--- config.mk ---
export PLATFORM = asap7
export DESIGN_NAME = multi_pwm_sync
export DESIGN_NICKNAME = d
export VERILOG_FILES = /design/src/rtl/multi_pwm_sync.sv
export SDC_FILE = /design/constraint.sdc
export NUM_CORES = 1
export LEC_CHECK = 0
export BUFFER_PORTS_ARGS = -buffer_cell BUFx3_ASAP7_75t_R
export CAP_MARGIN = 10
export CORE_MARGIN = 1
export CORE_UTILIZATION = 62
export CORNER = BC
export CTS_CLUSTER_SIZE = 10
export DETAILED_ROUTE_END_ITERATION = 16
export GPL_TIMING_DRIVEN = 1
export MAX_ROUTING_LAYER = M5
export PLACE_DENSITY = 0.91
export SLEW_MARGIN = 20
export SYNTH_ARGS = -nofsm -noshare
export SYNTH_HDL_FRONTEND = slang
export SYNTH_SLANG_ARGS = --single-unit
--- constraint.sdc ---
# times in ps, capacitances in fF
create_clock -name ClkIn -period 295 [get_ports ClkIn]
set_clock_uncertainty 10 [all_clocks]
set_input_delay 44.25 -clock ClkIn [delete_from_list [all_inputs] [get_ports ClkIn]]
set_output_delay 44.25 -clock ClkIn [all_outputs]
set_load 2 [all_outputs]
--- src/rtl/multi_pwm_sync.sv ---
// Multi-channel PWM generator sharing one period counter. Duty, period, prescaler and mode
// are double-buffered and move into the active set at the period boundary or on ForceUpdate.
module multi_pwm_sync #(
  parameter int unsigned NB_PWM      = 8,
  parameter int unsigned RESOLUTION  = 8,
  parameter int unsigned PRESC_WIDTH = 8,
  parameter int unsigned ADDR_W      = 4,
  localparam int unsigned DATA_W = (RESOLUTION > PRESC_WIDTH) ? RESOLUTION : PRESC_WIDTH
) (
  input  logic              ClkIn,
  input  logic              Reset,
  input  logic              WrEn,
  input  logic [ADDR_W-1:0] WrAddr,
  input  logic [DATA_W-1:0] WrData,
  input  logic              ForceUpdate,
  input  logic [NB_PWM-1:0] oe,
  input  logic [NB_PWM-1:0] Pol,
  output logic [NB_PWM-1:0] PWMout,
  output logic              PeriodEnd
);

  typedef enum logic {DirUp, DirDown} dir_e;

  logic [RESOLUTION-1:0]  r_ton_s [NB_PWM];
  logic [RESOLUTION-1:0]  r_ton_a [NB_PWM];
  logic [RESOLUTION-1:0]  r_per_s, r_per_a;
  logic [PRESC_WIDTH-1:0] r_presc_s, r_presc_a;
  logic                   r_mode_s, r_mode_a;
  logic [RESOLUTION-1:0]  r_cnt;
  logic [PRESC_WIDTH-1:0] r_pre;
  dir_e                   r_dir;
  logic [NB_PWM-1:0]      r_pwm;
  logic                   r_pend;

  logic                   w_tick, w_bnd, w_load;
  logic [RESOLUTION-1:0]  w_cnt_d;
  logic [PRESC_WIDTH-1:0] w_pre_d;
  dir_e                   w_dir_d;
  logic [NB_PWM-1:0]      w_pwm_d;

  always_comb begin
    w_tick  = (r_pre == r_presc_a);
    w_bnd   = 1'b0;
    w_cnt_d = r_cnt;
    w_dir_d = r_dir;
    w_pre_d = w_tick ? '0 : r_pre + PRESC_WIDTH'(1);
    if (w_tick) begin
      if (!r_mode_a) begin
        if (r_cnt == r_per_a) w_bnd = 1'b1;
        else                  w_cnt_d = r_cnt + RESOLUTION'(1);
      end else if (r_per_a == '0) begin
        w_bnd = 1'b1;
      end else if (r_dir == DirUp) begin
        if (r_cnt == r_per_a) begin
          // With a period of 1 the turn-around step already lands on 0.
          if (r_per_a == RESOLUTION'(1)) begin
            w_bnd = 1'b1;
          end else begin
            w_cnt_d = r_cnt - RESOLUTION'(1);
            w_dir_d = DirDown;
          end
        end else begin
          w_cnt_d = r_cnt + RESOLUTION'(1);
        end
      end else begin
        if (r_cnt == RESOLUTION'(1)) w_bnd = 1'b1;
        else                         w_cnt_d = r_cnt - RESOLUTION'(1);
      end
    end
    w_load = w_bnd | ForceUpdate;
    if (w_load) begin
      w_cnt_d = '0;
      w_dir_d = DirUp;
      w_pre_d = '0;
    end
  end

  always_comb begin
    w_pwm_d = '0;
    for (int i = 0; i < NB_PWM; i++) begin
      w_pwm_d[i] = oe[i] ? ((r_cnt < r_ton_a[i]) ^ Pol[i]) : Pol[i];
    end
  end

  always_ff @(posedge ClkIn) begin
    if (Reset) begin
      r_ton_s   <= '{default: '0};
      r_ton_a   <= '{default: '0};
      r_per_s   <= '1;
      r_per_a   <= '1;
      r_presc_s <= '0;
      r_presc_a <= '0;
      r_mode_s  <= 1'b0;
      r_mode_a  <= 1'b0;
      r_cnt     <= '0;
      r_pre     <= '0;
      r_dir     <= DirUp;
      r_pwm     <= '0;
      r_pend    <= 1'b0;
    end else begin
      // Non-blocking order means a write on the load edge moves the old shadow value.
      if (WrEn) begin
        for (int i = 0; i < NB_PWM; i++) begin
          if (WrAddr == ADDR_W'(i)) r_ton_s[i] <= WrData[RESOLUTION-1:0];
        end
        if (WrAddr == ADDR_W'(NB_PWM))     r_per_s   <= WrData[RESOLUTION-1:0];
        if (WrAddr == ADDR_W'(NB_PWM + 1)) r_presc_s <= WrData[PRESC_WIDTH-1:0];
        if (WrAddr == ADDR_W'(NB_PWM + 2)) r_mode_s  <= WrData[0];
      end
      if (w_load) begin
        r_ton_a   <= r_ton_s;
        r_per_a   <= r_per_s;
        r_presc_a <= r_presc_s;
        r_mode_a  <= r_mode_s;
      end
      r_cnt  <= w_cnt_d;
      r_pre  <= w_pre_d;
      r_dir  <= w_dir_d;
      r_pwm  <= w_pwm_d;
      r_pend <= w_load;
    end
  end

  assign PWMout    = r_pwm;
  assign PeriodEnd = r_pend;

endmodule

### Word-level counts from Yosys, hierarchy flattened

Index checks and enable logic that the tools add are counted.

* memory bits (writable): 0
* latch bits: 0
* memories: 0
* input port bits: 32
* memory bits (read-only): 0
* output and inout bits: 9
* flip-flop bits (word level): 188

* $add $sub $neg: 3
* multiply operators: 0
* shifts and indexed selects: 0
* equality and inequality tests: 18
* reduce and logical (&&, ||, !) cells: 17
* magnitude comparators: 8
* bitwise operators: 10
* multiplexer cells: 26
* div/mod/pow operators: 0

Operators by type and width (number)
* 8-bit less-than comparator: 8
* 8-bit two-way mux: 7
* 2-bit AND reduction: 11
* 1-bit two-way mux: 19
* 8-bit by 1-bit adder with 8-bit output, second input constant: 2
* 4-bit by 3-bit equality test with 1-bit output, second input constant: 4
* 8-bit by 1-bit equality test with 1-bit output, second input constant: 2
* 8-bit equality test: 2
* 4-bit equality test, second input constant: 3
* 4-bit by 2-bit equality test with 1-bit output, second input constant: 2
* 8-bit zero test: 1
* 8-bit by 1-bit subtractor with 8-bit output, second input constant: 1
* 1-bit XOR: 8
* 5-bit AND reduction: 1
* 4-bit by 1-bit equality test with 1-bit output, second input constant: 1
* 4-bit zero test: 1
* 2-bit != test, second input constant: 2
* 4-bit != test, second input constant: 1
* 3-bit != test, second input constant: 1
* 3-bit AND reduction: 1
* 3-bit OR reduction: 1
* 2-bit OR reduction: 1
* 1-bit inverter: 1
* 1-bit OR: 1

### Logic depth before layout (Yosys ltp)

Gate-level depths: netlist of the first run.

* depth in word-level cells: 9
* depth in mapped cells: 9

### Least setup slack after synthesis of the first run

Ideal clock, no wire load.

* path kind: register to register
* start point: reg r_cnt[0]
* end point: reg r_ton_a[42] (netlist name)
* period minus slack after synthesis: 250.3 ps
* arrival time: 225.1 ps
* buffers on the path: 3
* setup slack: 44.7 ps
* cell stages (with the launch flop): 10
* cell sequence: DFFHQNx1 BUFx3 INVx3 AND5x1 AO21x1 AND3x1 OR3x1 BUFx4f BUFx4f OA211x2

* longest elaborated chain between the ends: 7

RTL lines
* from (decl): line 29 `logic [RESOLUTION-1:0] r_cnt;`
* from (signal assigned): line 116 `r_cnt <= w_cnt_d;`
* 8-bit equality test / 8-bit by 1-bit equality test with 1-bit output (equally long branches): line 49, 54, 66
* 1-bit two-way mux (on tied branches): line 54, 66
* 1-bit two-way mux: line 53 `end else if (r_dir == DirUp) begin`
* 1-bit two-way mux: line 51 `end else if (r_per_a == '0) begin`
* 1-bit two-way mux *: line 48 `if (!r_mode_a) begin`
* 1-bit two-way mux *: line 47 `if (w_tick) begin`
* 1-bit OR *: line 70 `w_load = w_bnd | ForceUpdate;`
* to (signal assigned): line 111 `r_ton_a <= r_ton_s;`
* to (decl): line 25 `logic [RESOLUTION-1:0] r_ton_a [NB_PWM];`

Mark *: on every way between the ends. The rest lies on a longest branch, timed or not.
A chain may end at the register's enable or synchronous reset.

### Final worst setup path of the first run

* start point: reg r_pre[0]
* end point: reg r_ton_a[1] (netlist name)

* longest elaborated chain between the ends: 3

RTL lines
* from (decl): line 30 `logic [PRESC_WIDTH-1:0] r_pre;`
* from (signal assigned): line 117 `r_pre <= w_pre_d;`
* 8-bit equality test: line 42 `w_tick = (r_pre == r_presc_a);`
* 1-bit two-way mux: line 47
* 1-bit OR: line 70

No other way between the ends.

==> flow_summary.ini, run 1 <==
[detailed_routing]
detail_route.wl_per_cell_um = 2.11
wl_um = 2330
top_layer = M5
route.m4.wl_um = 217
m3_length_um = 1150
wl_m2_um = 914
detailed_route_vias_per_instance = 7.70
number_of_iterations_in_the_first_detailed_routing_pass = 6
drtIter0Drc = 305
antenna_violating_nets_post_route = 0
drc = 0
vias = 8486

[critical_path]
r2r_cells = 8
reg2reg_setup_slack_ps = 7
critical_path_peak_fanout = 55
critPathRequiredTime_ps = 341
worst_reg2reg_endpoint = r_ton_a[1]$_SDFFE_PP0P_
worst_setup_endpoint = r_ton_a[1]$_SDFFE_PP0P_
cp.arrival_ps = 334
setup.worst_path.end_class = register
r2r-start = r_pre[0]$_SDFF_PP0_
cp-start-kind = register
crit_type = register to register
setup.worst_path.start = r_pre[0]$_SDFF_PP0_

[logic_synthesis]
ys_async_sr_fraction_pct = 0
synth-main-ff-cell = DFFHQNx1_ASAP7_75t_R
post-synth-top-area-fraction_pct = 42.4
post_synth_fa_ha_maj_area_fraction_pct = 0.812
post_synth_instance_area_um2 = 129
synth-compound-area-share_pct = 24.0
synth-simple-area-share_pct = 19.2
yosys.area_share.xor_xnor_pct = 4.87
yosys_warnings = 1
synth_comb_area_leader = compound AO/OA/AOI/OAI gates
synth.top_cells.by_area = DFFHQNx1_ASAP7_75t_R (42%), OA211x2_ASAP7_75t_R (14%), NAND2x1_ASAP7_75t_R (12%), INVx1_ASAP7_75t_R (3.6%), BUFx2_ASAP7_75t_R (3.4%)
post-synth-top-area-cell = DFFHQNx1_ASAP7_75t_R
synth_most_common_cell = DFFHQNx1_ASAP7_75t_R
synth_cells = 963
yosysSeqAreaShare_pct = 42.4
synthesized_flop_and_latch_total = 188
synth_common_cells = DFFHQNx1_ASAP7_75t_R (188), NAND2x1_ASAP7_75t_R (179), OA211x2_ASAP7_75t_R (156), INVx1_ASAP7_75t_R (107), BUFx2_ASAP7_75t_R (60)
post_synth_num_cell_types = 37
synth_fp_nets = 995
post_synth.cell_area_avg_um2 = 0.134

[global_routing]
wire_length_of_the_first_global_routing_pass_um = 3680
global_route.overflow_total = 0
grt_max_degree = 134
first_global_vias = 7477
groute.usage.overall_pct = 13.8

[floorplanning]
floorplan.die.height_um = 16.4
starting_density_of_the_core_pct = 62.9
top_level_i_o_count = 41
die_x_um = 16.4
full_die_area_um2 = 270
row_count = 53
core_area_um2 = 206

[power]
power_leakage_uw = 0.0900
p_per_area_nw_per_um2 = 15100
peakVddDrop_mv = 5.45
power_frac_clock_pct = 39.9
sequentialPowerShare_pct = 49.0
p_comb_share_pct = 11.1
switching_share_pct = 27.0
power_switching_uw = 567
internal_power_uw = 1530

[sta]
final.period_utilization_pct = 97.5
timing_hold_violations_final = 0
max_freq_mhz = 3480
relSlewSlack_pct = 49.8
maxSlewViolCount = 0
rsz0062_at_grt = no
final.min_clock_period_ps = 288
finalSetupViolations = 0
sum_of_negative_setup_slack_ps = 0
worstMarginPinSlew_ps = 161

[placement]
io_buffer_count = 40
dp_hpwl_um = 1520
gp_routability_congestion = 0.624

[cts]
worstSkewPairLatency_ps = 66
numCtsBuffers = 17
cts_htree_levels = 4
max-clock-path-buffers = 2
clk_pin_slew_worst_paths_ps = 16
number_of_sinks_handled_by_clock_tree_synthesis = 188
cts.repair_timing.setup_buffer_count = 0
cts_tree = built
cts-root-buf = BUFx4_ASAP7_75t_R

[job]
max_cap_violations = 0

[layout]
layout.core_utilization_pct = 67.8
share_of_layout_cells_above_drive_strength_1_pct = 39.3
syn2layout_area_growth_pct = 7.83
filler_cell_count_in_the_final_layout = 909
antennaDiodeCount = 0
final_net_count = 1015

[min_path]
timing.hold.worst.class = input pin to register

[run_status]
status = finished clean
[layer usage]
| layer | up-vias | track usage [%] |
|---|---|---|
| M6 | 0 | - |
| M4 | 46 | 2.23 |
| M7 | - | - |
| M3 | 462 | 21.1 |
| M2 | 4664 | 26.2 |
| M1 | 3314 | - |
| M5 | 0 | 2.11 |
[worst min path at each step]
stage / startpoint / end / cells past startpoint
after floorplan: Pol[0] / PWMout[0]$_SDFF_PP0_ / 2
after global placement: r_per_s[0]$_SDFFE_PP1P_ / r_per_a[0]$_SDFFE_PP1P_ / 2
after detailed placement: r_per_s[0]$_SDFFE_PP1P_ / r_per_s[0]$_SDFFE_PP1P_ / 2
after CTS: WrData[6] / r_ton_s[14]$_SDFFE_PP0P_ / 2
after global routing: WrData[6] / r_presc_s[6]$_SDFFE_PP0P_ / 2
final: WrData[6] / r_presc_s[6]$_SDFFE_PP0P_ / 2
[power groups by stage]
stage / Clock, uW / Combinational (uW) / Sequential (uW)
after detailed placement: 0 / 222 / 1060
after floorplan: 0 / 191 / 1060
after global routing: 867 / 241 / 1030
final: 840 / 232 / 1030
after CTS: 841 / 230 / 1030
after global placement: 0 / 219 / 1060
[state kept, by name, summed over array words and instances (netlist names)]
register   flops
r_ton_a       64
r_ton_s       64
PWMout         8
r_cnt          8
r_per_a        8
r_per_s        8
r_pre          8
r_presc_a      8
r_presc_s      8
PeriodEnd      1
r_dir          1
r_mode_a       1
r_mode_s       1
[per-stage QoR]
step	power [uW]	area (um^2)	worst slack, ps	hold WS, ps	instances
2_1_floorplan	1250	129	44.7	34.6	963
3_3_place_gp	1280	131	28.0	38.4	1046
3_5_place_dp	1280	131	19.9	38.4	1046
4_1_cts	2100	139	22.7	0.395	1102
5_1_grt	2140	139	5.98	0.000139	1102
6_report	2100	139	7.24	2.17	1102
[cells by family after synthesis]
kind of cell | Yosys count
AOI/OAI and AO/OA | 267
DFF | 188
buffers and inverters | 186
xor gates and xnor gates | 39
and+or+nand+nor | 275
adders and majority gates | 8
[worst max-delay path, cell delays in order, from the launching register on]
cell                  delay, ps
DFFHQNx1_ASAP7_75t_R         52
XOR2x2_ASAP7_75t_R           28
OR4x1_ASAP7_75t_R            30
NOR2x1_ASAP7_75t_R           14
AND3x1_ASAP7_75t_R           28
NOR3x2_ASAP7_75t_R           22
BUFx6f_ASAP7_75t_R           28
NAND2x1_ASAP7_75t_R          20
OA211x2_ASAP7_75t_R          22
[placed cells by master (no fill, tap or decap), types with 11 or more instances in the layout]
| cell type | synthesis | layout |
|---|---|---|
| OA22x2_ASAP7_75t_R | 12 | 12 |
| BUFx10_ASAP7_75t_R | 0 | 16 |
| AND2x2_ASAP7_75t_R | 25 | 25 |
| BUFx3_ASAP7_75t_R | 8 | 51 |
| INVx1_ASAP7_75t_R | 107 | 106 |
| XOR2x2_ASAP7_75t_R | 18 | 18 |
| OR2x2_ASAP7_75t_R | 12 | 12 |
| NAND2x1_ASAP7_75t_R | 179 | 179 |
| OR3x1_ASAP7_75t_R | 20 | 20 |
| XNOR2x2_ASAP7_75t_R | 18 | 18 |
| OA211x2_ASAP7_75t_R | 156 | 156 |
| OA21x2_ASAP7_75t_R | 16 | 16 |
| DFFHQNx1_ASAP7_75t_R | 188 | 188 |
| AND3x1_ASAP7_75t_R | 13 | 13 |
| AO21x1_ASAP7_75t_R | 37 | 37 |
| AOI21x1_ASAP7_75t_R | 11 | 11 |
| BUFx2_ASAP7_75t_R | 60 | 24 |
[area by class of cell]
class,instances,area (um^2),share of cell area (%)
multi-input cells,589,63.3,45.4
flip-flops and latches,188,54.8,39.3
repair buffers,79,7.09,5.09
inverters,108,4.77,3.42
clock buffers,18,3.81,2.73
well taps,106,3.09,2.22
clock inverters,14,2.51,1.80
[repair_timing]
item                                   CTS  global route
endpoints found under the hold margin   49             0
hold buffers                            24             0
gates resized for setup                  0             0
Power figures use the tool's default switching activity.
==> run 2: changes to the inputs <==
- GPL_ROUTABILITY_DRIVEN: not set -> 0
- REMOVE_ABC_BUFFERS: not set -> 1
- SLEW_MARGIN: 20 -> not set
==> run 2 against run 1 <==
Against the previous run: routed wire length decreased by 4.1%; hold slack improved by 6.3 ps; total power increased by 2.6%; maximum frequency increased by 3.3%.
==> flow_summary.ini, run 2 (synthesis gave the netlist of run 1 again) <==
[run_status]
status = finished clean

[layout]
post-route-cell-area_um2 = 139
final_net_count = 1022
syn2layout_area_growth_pct = 7.77
share_of_layout_cells_above_drive_strength_1_pct = 39.7
mostFrequentLayoutCell = DFFHQNx1_ASAP7_75t_R
layout_top_registers = r_ton_a (64), r_ton_s (64)
antennaDiodeCount = 0
mostFrequentLayoutCells = DFFHQNx1_ASAP7_75t_R (188), NAND2x1_ASAP7_75t_R (179), OA211x2_ASAP7_75t_R (156)

[sta]
timing_hold_violations_final = 0
rsz0062_at_grt = no
final.min_clock_period_ps = 279
minimum_hold_slack_ps = 8.44
final.period_utilization_pct = 94.4
max_freq_mhz = 3590
finalSetupViolations = 0
relSlewSlack_pct = 24.1
worstMarginPinSlew_ps = 243
maxSlewViolCount = 0

[critical_path]
critical_path_peak_fanout = 43
setup.worst_path.end_class = register
r2r_cells = 8
cp.arrival_ps = 321
reg2reg_setup_slack_ps = 16
crit_type = register to register
critPathRequiredTime_ps = 338
r2r-start = r_pre[0]$_SDFF_PP0_
cp-start-kind = register
worst_reg2reg_endpoint = r_ton_a[35]$_SDFFE_PP0P_

[detailed_routing]
detailed_route_vias_per_instance = 7.50
detail_route.wl_per_cell_um = 2.01
vias = 8319
drtIter0Drc = 295
number_of_iterations_in_the_first_detailed_routing_pass = 5
wl_um = 2230
antenna_violating_nets_post_route = 0
drc = 0

[power]
power_frac_clock_pct = 41.4
p_per_area_nw_per_um2 = 15500
peakVddDrop_mv = 5.32
switching_share_pct = 23.0
sequentialPowerShare_pct = 47.8
power_switching_uw = 496
p_comb_share_pct = 10.8
internal_power_uw = 1660
power_leakage_uw = 0.0905

[cts]
max-clock-path-buffers = 2
cts.repair_timing.setup_buffer_count = 0
clk_pin_slew_worst_paths_ps = 14
numCtsBuffers = 17
worstSkewPairLatency_ps = 63
cts_tree = built
cts_htree_levels = 4
number_of_sinks_handled_by_clock_tree_synthesis = 188
cts-hold-fix-buffers = 27
cts-root-buf = BUFx4_ASAP7_75t_R
cts_resized = 0

[global_routing]
wire_length_of_the_first_global_routing_pass_um = 3610
first_global_vias = 7531
grt_max_degree = 149
global_route.overflow_total = 0
groute.usage.overall_pct = 13.3

[min_path]
timing.hold.worst.class = input pin to register
hp_start = Reset
hold_endpoint = r_per_s[7]$_SDFFE_PP1P_
whs_path_depth = 2

[floorplanning]
core_area_um2 = 206
full_die_area_um2 = 270
floorplan.die.height_um = 16.4
starting_density_of_the_core_pct = 62.9
top_level_i_o_count = 41
row_count = 53
die_x_um = 16.4

[placement]
dp_hpwl_um = 1460
placement.cell_area_um2 = 131
io_buffer_count = 40

[job]
max_cap_violations = 0
run 2: cell count changes in the layout (fill, tap and decap cells not counted), moves of 3 or more:
cell,before,now
BUFx2_ASAP7_75t_R,24,34
BUFx12_ASAP7_75t_R,0,4
INVx3_ASAP7_75t_R,1,4
INVx6_ASAP7_75t_R,3,0
INVx8_ASAP7_75t_R,3,0
run 2: worst max path at each step:
stage,to,slack (ps),start,cells past startpoint
after global routing,r_ton_a[60]$_SDFFE_PP0P_,13,r_pre[0]$_SDFF_PP0_,8
after detailed placement,r_ton_a[45]$_SDFFE_PP0P_,27,r_pre[0]$_SDFF_PP0_,8
after CTS,r_ton_a[60]$_SDFFE_PP0P_,28,r_pre[0]$_SDFF_PP0_,8
after global placement,r_ton_a[61]$_SDFFE_PP0P_,30,r_pre[0]$_SDFF_PP0_,8
final,r_ton_a[35]$_SDFFE_PP0P_,16,r_pre[0]$_SDFF_PP0_,8
after floorplan,r_pre[2]$_SDFF_PP0_,-107,r_cnt[4]$_SDFFE_PP0P_,7
run 2: through the flow:
stage / std cells / utilization (%) / setup TNS [ps] / setup WS (ps) / power [uW]
after CTS: 1104 / 67.6 / 0 / 27.6 / 2160
after detailed placement: 1045 / 63.7 / 0 / 26.6 / 1280
final: 1109 / 67.8 / 0 / 16.5 / 2160
after global placement: 1045 / 63.7 / 0 / 30.2 / 1280
after global routing: 1109 / 67.8 / 0 / 12.9 / 2200
after floorplan: 885 / - / -10808 / -107 / 1240
run 2: worst max-delay path: stages (launching register included):
cell and delay [ps]:
DFFHQNx1_ASAP7_75t_R 51, XOR2x2_ASAP7_75t_R 27, OR4x1_ASAP7_75t_R 31, NOR2x1_ASAP7_75t_R 14, AND3x1_ASAP7_75t_R 28, NOR3x2_ASAP7_75t_R 21
BUFx6f_ASAP7_75t_R 26, NAND2x1_ASAP7_75t_R 17, OA211x2_ASAP7_75t_R 22
run 2: area by class of cell:
type | count | area (um^2)
Clock inverter | 5 | 0.423
Sequential cell | 188 | 54.8
Inverter | 108 | 4.77
Clock buffer | 27 | 5.55
Fill cell | 927 | 66.3
Multi-Input combinational cell | 589 | 63.3
Timing Repair Buffer | 86 | 7.35
Tap cell | 106 | 3.09
run 2: metal layers:
metal	wire (um)	part of all wire, %	vias up	track usage [%]
M1	-	-	3326	-
M2	865	39	4538	23.7
M3	1130	51	412	21.1
M4	190	8.5	43	2.48
M5	43	1.9	0	2.42
M6	0	0	0	-
M7	0	0	-	-
run 2: power by group through the flow:
stage / clock network [uW] / logic [uW] / registers (uW)
6_report: 894 / 232 / 1030
5_1_grt: 923 / 241 / 1030
3_3_place_gp: 0 / 216 / 1060
3_5_place_dp: 0 / 219 / 1060
2_1_floorplan: 0 / 179 / 1060
4_1_cts: 897 / 229 / 1030
==> run 3: changes to the inputs <==
- CORE_MARGIN: 1 -> 2
==> run 3 against run 2 <==
Against the previous run: final cell count is 0.36% lower; total power rose by 2.8%; global-route usage fell by 2.9 points; critical path depth did not move; sequential power about the same; critical endpoint is now r_ton_a[12]$_SDFFE_PP0P_; non-clock buffer count fell by 2; sequential share of layout area is 0.11 points lower; final area rose by 0.27%; largest cell class unchanged; first-iteration DRC count fell by 11%.
==> flow_summary.ini, run 3 (synthesis gave the netlist of run 1 again) <==
[run_status]
status = finished clean

[cts]
max-clock-path-buffers = 2
cts-hold-fix-buffers = 29
numCtsBuffers = 17
cts.repair_timing.setup_buffer_count = 0
worstSkewPairLatency_ps = 63
cts_tree = built
cts-root-buf = BUFx4_ASAP7_75t_R
number_of_sinks_handled_by_clock_tree_synthesis = 188
cts_htree_levels = 4
cts_resized = 0
clk_pin_slew_worst_paths_ps = 15

[detailed_routing]
drtIter0Drc = 263
antenna_violating_nets_post_route = 0
detailed_route_vias_per_instance = 7.58
vias = 8376
route.m4.wl_um = 198
wl_m2_um = 922
detail_route.wl_per_cell_um = 2.06
drc = 0
wl_um = 2270
m3_length_um = 1110
number_of_iterations_in_the_first_detailed_routing_pass = 4

[layout]
multi_input_comb_area_um2 = 63.3
final-instance-count-excl-fill = 1105
syn2layout_area_growth_pct = 8.07
share_of_layout_cells_above_drive_strength_1_pct = 39.6
mostFrequentLayoutCells = DFFHQNx1_ASAP7_75t_R (188), NAND2x1_ASAP7_75t_R (179), OA211x2_ASAP7_75t_R (156)
antennaDiodeCount = 0
filler_cell_count_in_the_final_layout = 932
mostFrequentLayoutCell = DFFHQNx1_ASAP7_75t_R
regArea_um2 = 54.8
final_net_count = 1020
layout.core_utilization_pct = 69.2
layout_top_registers = r_ton_a (64), r_ton_s (64)

[power]
internal_power_uw = 1700
switching_share_pct = 23.3
p_comb_share_pct = 10.4
sequentialPowerShare_pct = 46.5
totalPowerFinal_uw = 2220
p_per_area_nw_per_um2 = 15900
peakVddDrop_mv = 5.93
power_leakage_uw = 0.0909
power_switching_uw = 516
power_frac_clock_pct = 43.1

[critical_path]
setup.worst_path.end_class = register
critPathRequiredTime_ps = 338
crit_type = register to register
critical_path_peak_fanout = 49
cp-start-kind = register
cp.arrival_ps = 336

[global_routing]
grt_max_degree = 52
first_global_vias = 7548
wire_length_of_the_first_global_routing_pass_um = 3690
global_route.overflow_total = 0
groute.usage.overall_pct = 10.5

[sta]
postLayoutSetupSlackWorst_ps = 2.44
relSlewSlack_pct = 65.0
finalSetupViolations = 0
worstMarginPinSlew_ps = 112
max_freq_mhz = 3420
maxSlewViolCount = 0
rsz0062_at_grt = no
sum_of_negative_setup_slack_ps = 0
final.period_utilization_pct = 99.2
final.min_clock_period_ps = 293
timing_hold_violations_final = 0

[min_path]
timing.hold.worst.class = input pin to register

[job]
max_cap_violations = 0

[floorplanning]
starting_density_of_the_core_pct = 64.1
top_level_i_o_count = 41
core_area_um2 = 202
full_die_area_um2 = 340
floorplan.die.height_um = 18.4
die_x_um = 18.4
row_count = 52

[placement]
dp_hpwl_um = 1500
post-place-ws_ps = 24.9
placed_cells_incl_taps = 1043
io_buffer_count = 40
## run 3: cell count changes in the layout (fill, tap and decap cells not counted), sizes merged
| cell | delta |
|---|---|
| BUF | -3 |
| CKINVDC | +1 |
## run 3: per-stage QoR
stage / area (um^2) / hold slack (ps)
floorplan: 123 / 29.0
detailed placement: 131 / 38.4
finish: 140 / 1.24
global route: 140 / 0.0902
global placement: 131 / 38.0
CTS: 140 / 0.440
## run 3: area by class of cell
class | instances | area share [%]
clock inverters | 6 | 0.595
well taps | 104 | 2.17
flip-flops and latches | 188 | 39.3
inverters | 108 | 3.41
clock buffers | 26 | 4.19
multi-input cells | 589 | 45.3
repair buffers | 84 | 5.07
## run 3: worst max-delay path, cell delays in order, from the launching register on
cell and delay, ps:
DFFHQNx1_ASAP7_75t_R 50, XOR2x2_ASAP7_75t_R 26, OR4x2_ASAP7_75t_R 37, NOR2x2_ASAP7_75t_R 12, OA211x2_ASAP7_75t_R 26, NOR3x2_ASAP7_75t_R 19, BUFx6f_ASAP7_75t_R 24, NAND2x1_ASAP7_75t_R 22
OA211x2_ASAP7_75t_R 23
## run 3: per-layer routing
| layer | vias to the layer above | share of wire [%] | GRT usage [%] |
|---|---|---|---|
| M1 | 3322 | - | - |
| M2 | 4553 | 41 | 19.7 |
| M3 | 465 | 49 | 15.8 |
| M4 | 36 | 8.7 | 1.83 |
| M5 | 0 | 1.7 | 1.73 |
| M6 | 0 | 0 | - |
| M7 | - | 0 | - |
## run 3: final timing paths
path,from,endpoint,slack (ps),cells past startpoint
setup reg to reg,r_cnt[7]$_SDFFE_PP0P_,r_ton_a[12]$_SDFFE_PP0P_,2,8
setup / recovery,r_cnt[7]$_SDFFE_PP0P_,r_ton_a[12]$_SDFFE_PP0P_,2,8
hold / removal,WrData[6],r_presc_s[6]$_SDFFE_PP0P_,1,2
hold reg to reg,r_per_s[3]$_SDFFE_PP1P_,r_per_a[3]$_SDFFE_PP1P_,37,2
## run 3: power by group through the flow
stage	clock network [uW]	logic, uW	registers (uW)
3_3_place_gp	0	216	1060
2_1_floorplan	0	179	1060
5_1_grt	985	241	1030
4_1_cts	957	230	1030
3_5_place_dp	0	218	1060
6_report	956	231	1030
